<file path="src/rtl/fetch_unit.sv">
// fetch_unit: PC-driven wait-stated instruction fetch with a small decode buffer and redirect flush.
module fetch_unit #(
  parameter logic [15:0] RESET_PC   = 16'h0000,
  parameter int          FIFO_DEPTH = 2
) (
  input  logic        clk,
  input  logic        rst,
  output logic [15:0] bus_addr_o,
  output logic        bus_re_o,
  input  logic        bus_needWait_i,
  input  logic [15:0] bus_data_i,
  output logic [15:0] instr_o,
  output logic [15:0] instr_pc_o,
  output logic        instr_valid_o,
  input  logic        instr_ready_i,
  input  logic        redirect_i,
  input  logic [15:0] redirect_addr_i
);
  localparam int AW = $clog2(FIFO_DEPTH);
  localparam logic [AW:0] FULL = (AW+1)'(FIFO_DEPTH);
  typedef enum logic [1:0] {IDLE, REQ, GAP} state_t;
  state_t        state_q, state_d;
  logic [15:0]   pc_q, pc_d;
  logic [15:0]   data_q [FIFO_DEPTH];
  logic [15:0]   data_d [FIFO_DEPTH];
  logic [15:0]   ipc_q [FIFO_DEPTH];
  logic [15:0]   ipc_d [FIFO_DEPTH];
  logic [AW-1:0] rd_q, rd_d, wr_q, wr_d;
  logic [AW:0]   count_q, count_d;
  logic          push, pop;
  assign bus_addr_o    = pc_q;
  assign bus_re_o      = state_q == REQ;
  assign instr_valid_o = count_q != '0;
  assign instr_o       = instr_valid_o ? data_q[rd_q] : '0;
  assign instr_pc_o    = instr_valid_o ? ipc_q[rd_q] : '0;
  // a redirect abandons both the completing read and any pop in the same cycle
  always_comb begin
    push = state_q == REQ && !bus_needWait_i && !redirect_i;
    pop = instr_valid_o && instr_ready_i && !redirect_i;
    data_d = data_q;
    ipc_d = ipc_q;
    if (push) begin
      data_d[wr_q] = bus_data_i;
      ipc_d[wr_q] = pc_q;
    end
    wr_d = redirect_i ? '0 : wr_q + AW'(push);
    rd_d = redirect_i ? '0 : rd_q + AW'(pop);
    count_d = redirect_i ? '0 : count_q + (AW+1)'(push) - (AW+1)'(pop);
    pc_d = redirect_i ? redirect_addr_i & 16'hFFFE : push ? pc_q + 16'd2 : pc_q;
    state_d = state_q;
    case (state_q)
      IDLE:    state_d = count_q < FULL ? REQ : IDLE;
      REQ:     state_d = bus_needWait_i ? REQ : GAP;
      GAP:     state_d = count_d < FULL ? REQ : IDLE;
      default: state_d = IDLE;
    endcase
    if (redirect_i) state_d = GAP;
  end
  always_ff @(posedge clk) begin
    data_q <= data_d;
    ipc_q <= ipc_d;
    if (rst) begin
      state_q <= IDLE;
      pc_q <= RESET_PC & 16'hFFFE;
      rd_q <= '0;
      wr_q <= '0;
      count_q <= '0;
    end else begin
      state_q <= state_d;
      pc_q <= pc_d;
      rd_q <= rd_d;
      wr_q <= wr_d;
      count_q <= count_d;
    end
  end
endmodule

</file>
<file path="config.mk">
export PLATFORM = ihp-sg13g2
export DESIGN_NAME = fetch_unit
export DESIGN_NICKNAME = d
export VERILOG_FILES = /design/src/rtl/fetch_unit.sv
export SDC_FILE = /design/constraint.sdc
export NUM_CORES = 1
export LEC_CHECK = 0
export ABC_AREA = 1
export BUFFER_PORTS_ARGS = -buffer_cell sg13g2_buf_4
export CAP_MARGIN = 20
export CORE_ASPECT_RATIO = 1.1
export CORE_MARGIN = 20
export CORE_UTILIZATION = 40
export DETAILED_ROUTE_END_ITERATION = 6
export HOLD_SLACK_MARGIN = 0.12
export SETUP_SLACK_MARGIN = 0.15
export SLEW_MARGIN = 20
export SYNTH_ARGS = -nofsm -noshare
export SYNTH_HDL_FRONTEND = slang
export SYNTH_SLANG_ARGS = --single-unit
</file>
<file path="constraint.sdc">
create_clock -name clk -period 1.9 [get_ports clk]
set_clock_uncertainty 0.05 [all_clocks]
set_input_delay 0.19 -clock clk [delete_from_list [all_inputs] [get_ports clk]]
set_output_delay 0.19 -clock clk [all_outputs]
set_load 0.05 [all_outputs]
</file>
---- Yosys cells after proc, flatten, opt, wreduce, memory -nomap -nowiden ----
Index checks and enable logic that the tools add are counted.
storage, ports and cells
  output and inout port bits .............. 50
  input bits .............................. 37
  logic and storage cells ................. 56
  register bits ........................... 86
cells by class
  magnitude comparators ................... 5
  bitwise gates (word level) .............. 2
  add/subtract/negate cells ............... 5
  mux-type cells .......................... 20
  reductions and logical operators ........ 11
  equal/unequal tests ..................... 2
operators by type and width
  kind                   count
  $mux 16                11
  $bwmux 32              2
  $add 16x2->16 const B  1
  $demux 16 s1           1
  $mux 2                 3
  $pmux 2 s3             1
  $logic_and 1x1->1      5
  $ge 2x2->1 const B     2
  $lt 2x2->1 const B     2
  $not 1->2              2
  $reduce_bool 2->1      2
  $add 1x1->1            2
  $add 2x1->2            1
  $eq 2x1->1 const B     1
  $eq 2x2->1 const B     1
  $logic_not 1->1        2
  $logic_not 2->1        1
  $lt 2x1->1 const B     1
  $mux 1                 2
  $reduce_or 2->1        1
  $sub 2x1->2            1

---- Longest topological paths before layout ----
Gate-level depths: netlist (run 1).
  depth in word-level cells ............... 10
  mapped depth ............................ 11
  gate-level depth less buffers ........... 11

---- Worst setup path after synthesis (run 1) ----
OpenSTA, ideal clock, no wires.
  path kind ............................... register to register
  start ................................... reg pc_q[3] (netlist: bus_addr_o[3])
  end ..................................... reg pc_q[15] (netlist: bus_addr_o[15])
  setup slack ............................. 303 ps
  path buffers ............................ 0
  setup time .............................. 124 ps
  required time ........................... 1,726 ps
  cell stages (with the launch flop) ...... 11
  data arrival time ....................... 1,423 ps
  clock period less this slack ............ 1,597 ps
  path through ............................ dfrbpq_1 -> inv_1 -> nor3_2 -> nand4_1 -> nor3_2 -> nand3_1 -> nor3_2 -> nand2_2 -> nand2_1 -> nand3_1 -> a21oi_1
between the ends
  longest elaborated chain between the ends .. 3
ends and longest elaborated chain
  element                   RTL line  RTL
  start: declaration        23        logic [15:0] pc_q, pc_d;
  start signal: assignment  64        pc_q <= RESET_PC & 16'hFFFE;
  start signal: assignment  70        pc_q <= pc_d;
  $add 16x2->16             49        pc_d = redirect_i ? redirect_addr_i & 16'hFFFE : push ? pc_q + 16'd2 : pc_q;
  $mux 16 (2 in a row)      49
Every way passes these cells. The select of a mux whose other input is x is not followed.
A chain may end at the register's enable or synchronous reset.

---- Worst setup path after layout (run 1) ----
  start ................................... reg count_q[1]
  end ..................................... out instr_pc_o[3]
between the ends
  longest elaborated chain between the ends .. 2
ends and longest elaborated chain
  element                   RTL line  RTL
  start: declaration        29        logic [AW:0] count_q, count_d;
  start signal: assignment  73        count_q <= count_d;
  $reduce_bool 2->1         33        assign instr_valid_o = count_q != '0;
  $mux 16                   35        assign instr_pc_o = instr_valid_o ? ipc_q[rd_q] : '0;
  end: declaration          13        output logic [15:0] instr_pc_o,
Every way passes these cells.

==> results of run 1 <==
worst min-delay path by stage:
stage | end | depth (start not counted) | from
after floorplan | bus_addr_o[15] | 1 | rst
after global placement | data_q[21] | 2 | data_q[21]
after detailed placement | ipc_q[19] | 2 | ipc_q[19]
after CTS | ipc_q[17] | 2 | ipc_q[17]
after global routing | data_q[19] | 2 | data_q[19]
final | ipc_q[19] | 2 | ipc_q[19]
through the flow:
| stage | setup slack [ns] | cell area [sq um] | std cells |
|---|---|---|---|
| after detailed placement | 0.311 | 9140 | 642 |
| after floorplan | 0.303 | 7770 | 536 |
| after global routing | 0.123 | 10200 | 711 |
| final | 0.303 | 10200 | 711 |
| after CTS | 0.161 | 10200 | 709 |
| after global placement | 0.340 | 9140 | 642 |
final cells by class:
class	instances	area share (%)
Sequential cell	83	39.7
Multi-Input combinational cell	273	24.5
Timing Repair Buffer	175	21.7
Tie cell	85	6.03
Clock buffer	17	3.83
Inverter	65	3.48
Clock inverter	13	0.691
logic make-up after synthesis:
family | Yosys count | share of synthesized area [%]
AND/OR/NAND/NOR | 101 | 11.3
AO/OA/AOI/OAI | 157 | 20.2
flip-flops | 83 | 56.8
multiplexers | 9 | 2.28
buffers and inverters | 95 | 8.00
other | 2 | 0.203
XOR/XNOR | 6 | 1.22
state kept, by name (all words and copies together), names as in the netlist:
| register | count |
|---|---|
| bus_addr_o | 15 |
| data_q | 32 |
| wr_q | 1 |
| rd_q | 1 |
| ipc_q | 30 |
| state_q | 2 |
| count_q | 2 |
layer usage:
metal / vias up / part of all wire [%]
Metal1: 1981 / -
Metal2: 1503 / 57
Metal3: 34 / 42
Metal4: 0 / 1.2
Metal5: - / 0
what timing repair did:
item | 4_1_cts | 5_1_grt
pin swaps | 0 | 1
setup buffers | 0 | 2
hold endpoints to repair | 52 | 0
cloned | 0 | 0
hold buffers | 37 | 0
resized for setup | 1 | 2
endpoints found under the setup margin | 14 | 17
worst min-delay path: stages (launching register included):
cell and delay, ns:
dfrbpq_1 0.18, nand2_1 0.04, o21ai_1 0.04
cells in the final DEF, fill, tap and decap left out:
master	instances
nor2b_1	1
nand4_1	1
inv_1	77
nor3_1	1
nand2b_1	1
mux2_1	9
nand2_1	67
nor3_2	4
buf_2	4
nor2_1	11
dfrbpq_1	83
inv_2	1
o21ai_1	96
dlygate4sd3_1	37
a21oi_1	49
tielo	2
nor2_2	1
a22oi_1	12
nand3_1	11
xnor2_1	5
buf_8	16
buf_1	50
xor2_1	1
buf_4	85
tiehi	83
nor4_1	1
nand2_2	2
power by group through the flow:
stage               combinational (uW)  sequential [uW]  clock, uW
detailed placement                 314             2680          0
global placement                   307             2670          0
floorplan                          174             2680          0
global route                       405             2670       1220
finish                             366             2650       1130
CTS                                365             2650       1160
==> results.yml, run 1 <==
sta:
  finalSetupTns_ns: 0
  drv_fanout: 1
  min_period_over_period_pct: 84.0
  slew_headroom_pct: 90.0
  setup_viol: 0
  drv_slew: 0
  max_freq_mhz: 626
  finalHoldViolCount: 0
  period_needed_ns: 1.60
  worst_pin_slew_ns: 0.250
  hold_slack_ns: 0.240
  rsz0062_at_grt: "no"
placed_design:
  routabilityCongestion: 0.532
  port_buffers: 83
  post-dp-hpwl_um: 11200
worst_setup_path:
  path_class: "reg -> out"
  worstSetupPathDepth: 7
  startpoint: "count_q[1]"
  crit_chain: "nor2_1 -> inv_2 -> buf_2 -> buf_1 -> o21ai_1 -> a21oi_1 -> buf_4"
  crit_fanout: 8
  max_stage_delay_ns: 0.21
  cp-endpoint: "instr_pc_o[3]"
  cp_data_required_time_ns: 1.66
  crit_buf_inv: 4
  critPathLaunchType: "flop"
  worstPathArrival_ns: 1.36
  cp_top_family: "buffers and inverters"
  r2r_slack_ns: 0.32
  timing.rr.end: "bus_addr_o[15]"
  r2r_cells: 11
  reg2reg_from: "bus_addr_o[3]"
  critPathSlowestCell: "dfrbpq_1"
  end_kind: "output port"
global_route:
  grt_pass1_vias: 3760
  use_metal2_pct: 17.9
  grt_usage_pct: 6.80
  antenna_found_initial: 0
  grt_first_pass_wirelength_um: 23500
  metal3_usage_pct: 10.2
  top_usage_layer: "Metal2"
  grt_use_metal4_pct: 0
  grt_max_degree: 17
  grt_overflow: 0
cells_and_area:
  seqCellArea_sq_um: 4070
  fin_util_pct: 59.1
  areaGrowthSynthToFinish_pct: 42.9
  multiInputGateArea_sq_um: 2510
  drive_above_1_share_pct: 15.9
  antenna_cells: 0
  fillers: 945
  final_nets: 737
route:
  first_pass_iters: 4
  post-route-drc-count: 0
  finalWirelength_um: 14800
  wire_per_inst_um: 20.8
  dr.first_iter.drc_count: 99
  num_vias: 3518
  drtAntennaViolNets: 0
  vias_per_cell: 4.95
  metal4_length_um: 173
  metal2Wirelength_um: 8470
  routed-wl-metal3_um: 6150
floorplanning:
  core_sq_um: 17300
  dieArea_sq_um: 30200
  rows: 36
  die_h_um: 180
  pin_count: 87
  tap_cells: 0
  initial_utilization_pct: 41.4
  fp.dieW_um: 168
synthesis:
  ys_warn_count: 1
  synth_most_common_cell: "o21ai_1"
  ys_top_cells_by_area: "dfrbpq_1, o21ai_1, nand2_1, a21oi_1, inv_1"
  synthTopCellsByCount: "o21ai_1, dfrbpq_1, nand2_1, inv_1, a21oi_1"
  synth.distinct_cells: 23
  syn_inst: 453
  synth_top_area_share_pct: 56.8
  synth_top_area_cell: "dfrbpq_1"
  synth.avg_cell_area_sq_um: 15.8
  synth_flop_cell: "dfrbpq_1"
  ys_ff_latch: 83
  synth.cell_area_sq_um: 7160
  yosysSeqAreaShare_pct: 56.8
pwr:
  p_sw_uw: 730
  p_int_uw: 3420
  finalPower_uw: 4150
  clock_power_share_pct: 27.2
  vdd_drop_max_mv: 6.63
  p_seq_share_pct: 64.0
  power-per-cell-area_nw_per_um2: 405
  p_comb_share_pct: 8.8
  leakage_uw: 0.507
  switching_share_pct: 17.6
cts:
  clock_sinks: 83
  cts_buffers: 17
  cts_root_buffer: "buf_4"
  clockBufferDepth: 2
  cts.clk_slew.worst_paths_ns: 0.03
  htree_levels: 4
  tritoncts: "built"
  worstSkewPairLatency_ns: 0.34
job:
  maxCapViolations: 0
outcome:
  status: "complete, but fails checks"
  violations: "max-fanout violations"
hold_path:
  hp-class: "reg -> reg"
No activity file was read; power rests on OpenSTA's default activity.
==> run 2, diff against run 1 <==
==> constraint.sdc (replaced) <==
create_clock -name clk -period 1.45 [get_ports clk]
set_clock_uncertainty 0.05 [all_clocks]
set_input_delay 0.145 -clock clk [delete_from_list [all_inputs] [get_ports clk]]
set_output_delay 0.145 -clock clk [all_outputs]
set_load 0.05 [all_outputs]
==> results.yml, run 2 (synthesis gave the netlist of run 1 again) <==
sta:
  drv_fanout: 1
  finalSetupTns_ns: 0
  setup_viol: 0
  finalHoldViolCount: 0
  max_freq_mhz: 711
  rsz0062_at_grt: "yes"
  hold_slack_ns: 0.187
  slew_headroom_pct: 91.8
  period_needed_ns: 1.41
  worst_pin_slew_ns: 0.206
  drv_slew: 0
  min_period_over_period_pct: 96.9
route:
  vias_per_cell: 5.09
  first_pass_iters: 4
  num_vias: 3846
  wire_per_inst_um: 21.4
  post-route-drc-count: 0
  drtAntennaViolNets: 0
  dr.first_iter.drc_count: 188
  finalWirelength_um: 16200
cts:
  cts_root_buffer: "buf_4"
  htree_levels: 4
  cts.clk_slew.worst_paths_ns: 0.04
  worstSkewPairLatency_ns: 0.34
  tritoncts: "built"
  cts_buffers: 17
  clockBufferDepth: 2
  clock_sinks: 83
pwr:
  power-per-cell-area_nw_per_um2: 491
  leakage_uw: 0.472
  vdd_drop_max_mv: 15.2
  finalPower_uw: 5490
cells_and_area:
  seqCellArea_sq_um: 4080
  largest_reg_flops: 32
  antenna_cells: 0
  areaGrowthSynthToFinish_pct: 56.2
  multiInputGateArea_sq_um: 2700
  final_common_cell: "o21ai_1"
  layout_common_cells: "o21ai_1, tiehi, dfrbpq_1"
  layout.cells.non_filler: 755
  drive_above_1_share_pct: 24.4
  final_nets: 779
  fillers: 892
  registers.top_by_ff_count: "data_q"
global_route:
  grt_first_pass_wirelength_um: 25500
  grt_overflow: 0
  grt_pass1_vias: 4016
  antenna_found_initial: 0
  grt_max_degree: 17
  grt_usage_pct: 7.36
worst_setup_path:
  reg2reg_from: "bus_addr_o[2]"
  path_class: "reg -> reg"
  startpoint: "bus_addr_o[2]"
  end_kind: "flop"
  worstPathArrival_ns: 1.57
  critPathLaunchType: "flop"
  crit_fanout: 3
  cp_data_required_time_ns: 1.61
floorplanning:
  die_h_um: 180
  dieArea_sq_um: 30200
  rows: 36
  tap_cells: 0
  fp.dieW_um: 168
  core_sq_um: 17300
  pin_count: 87
  initial_utilization_pct: 41.4
placed_design:
  port_buffers: 83
  post-dp-hpwl_um: 11800
  routabilityCongestion: 0.531
  dp_cells: 650
outcome:
  status: "complete, but fails checks"
  violations: "max-fanout violations"
job:
  maxCapViolations: 0
hold_path:
  min_from: "bus_needWait_i"
  hp-class: "in -> reg"
-- run 2: cell types whose count changed in the layout (fill, tap and decap cells not counted), sizes merged --
| cell | before | now |
|---|---|---|
| buf | 155 | 201 |
| dlygate4sd2 | 0 | 1 |
| dlygate4sd3 | 37 | 34 |
-- run 2: worst paths after layout --
path / cells past startpoint / to / slack [ns]
max: 11 / bus_addr_o[15] / 0.04
min: 4 / state_q[0] / 0.19
max reg2reg: 11 / bus_addr_o[15] / 0.04
min reg2reg: 2 / data_q[19] / 0.24
-- run 2: cell type report --
type,count,area share [%]
sequential,83,36.4
timing repair buffer,217,26.4
multi-input combinational,273,24.1
tie,85,5.51
clock buffer,19,3.63
inverter,65,3.28
clock inverter,13,0.633
-- run 2: metrics by stage --
step           utilization (%)  setup WS [ns]  instance area, sq um
2_1_floorplan                -        -0.0325                  7770
3_3_place_gp              53.7         0.0936                  9300
3_5_place_dp              53.7        0.00436                  9300
4_1_cts                   63.9         0.0797                 11100
5_1_grt                   64.6        -0.0756                 11200
6_report                  64.6         0.0444                 11200
-- run 2: repair_timing --
action | in CTS | in global routing
endpoints found under the hold margin | 54 | 0
resized for setup | 81 | 21
hold buffers | 35 | 0
setup endpoints to repair | 72 | 91
setup buffers | 30 | 8
pin swaps | 7 | 9
-- run 2: worst max-delay path, cell delays in order, from the launching register on --
cell	delay [ns]
dfrbpq_2	0.19
nand2_2	0.07
nor3_2	0.10
nand4_1	0.15
buf_1	0.10
nor3_2	0.08
nand3_1	0.13
nor3_2	0.15
nand2_2	0.08
nand2_2	0.04
nand3_1	0.07
a21oi_1	0.07
-- run 2: routing by layer --
metal | up-vias | track usage, % | wire, um
Metal5 | - | 0 | 0
Metal1 | 2070 | - | -
Metal3 | 79 | 10.7 | 6460
Metal2 | 1697 | 19.8 | 9360
Metal4 | 0 | 0 | 339
-- run 2: report_power, final --
| part | internal (uW) | total [uW] | switching [uW] |
|---|---|---|---|
| sequential | 3390 | 3470 | 86.6 |
| clock | 875 | 1500 | 625 |
| combinational | 249 | 517 | 268 |
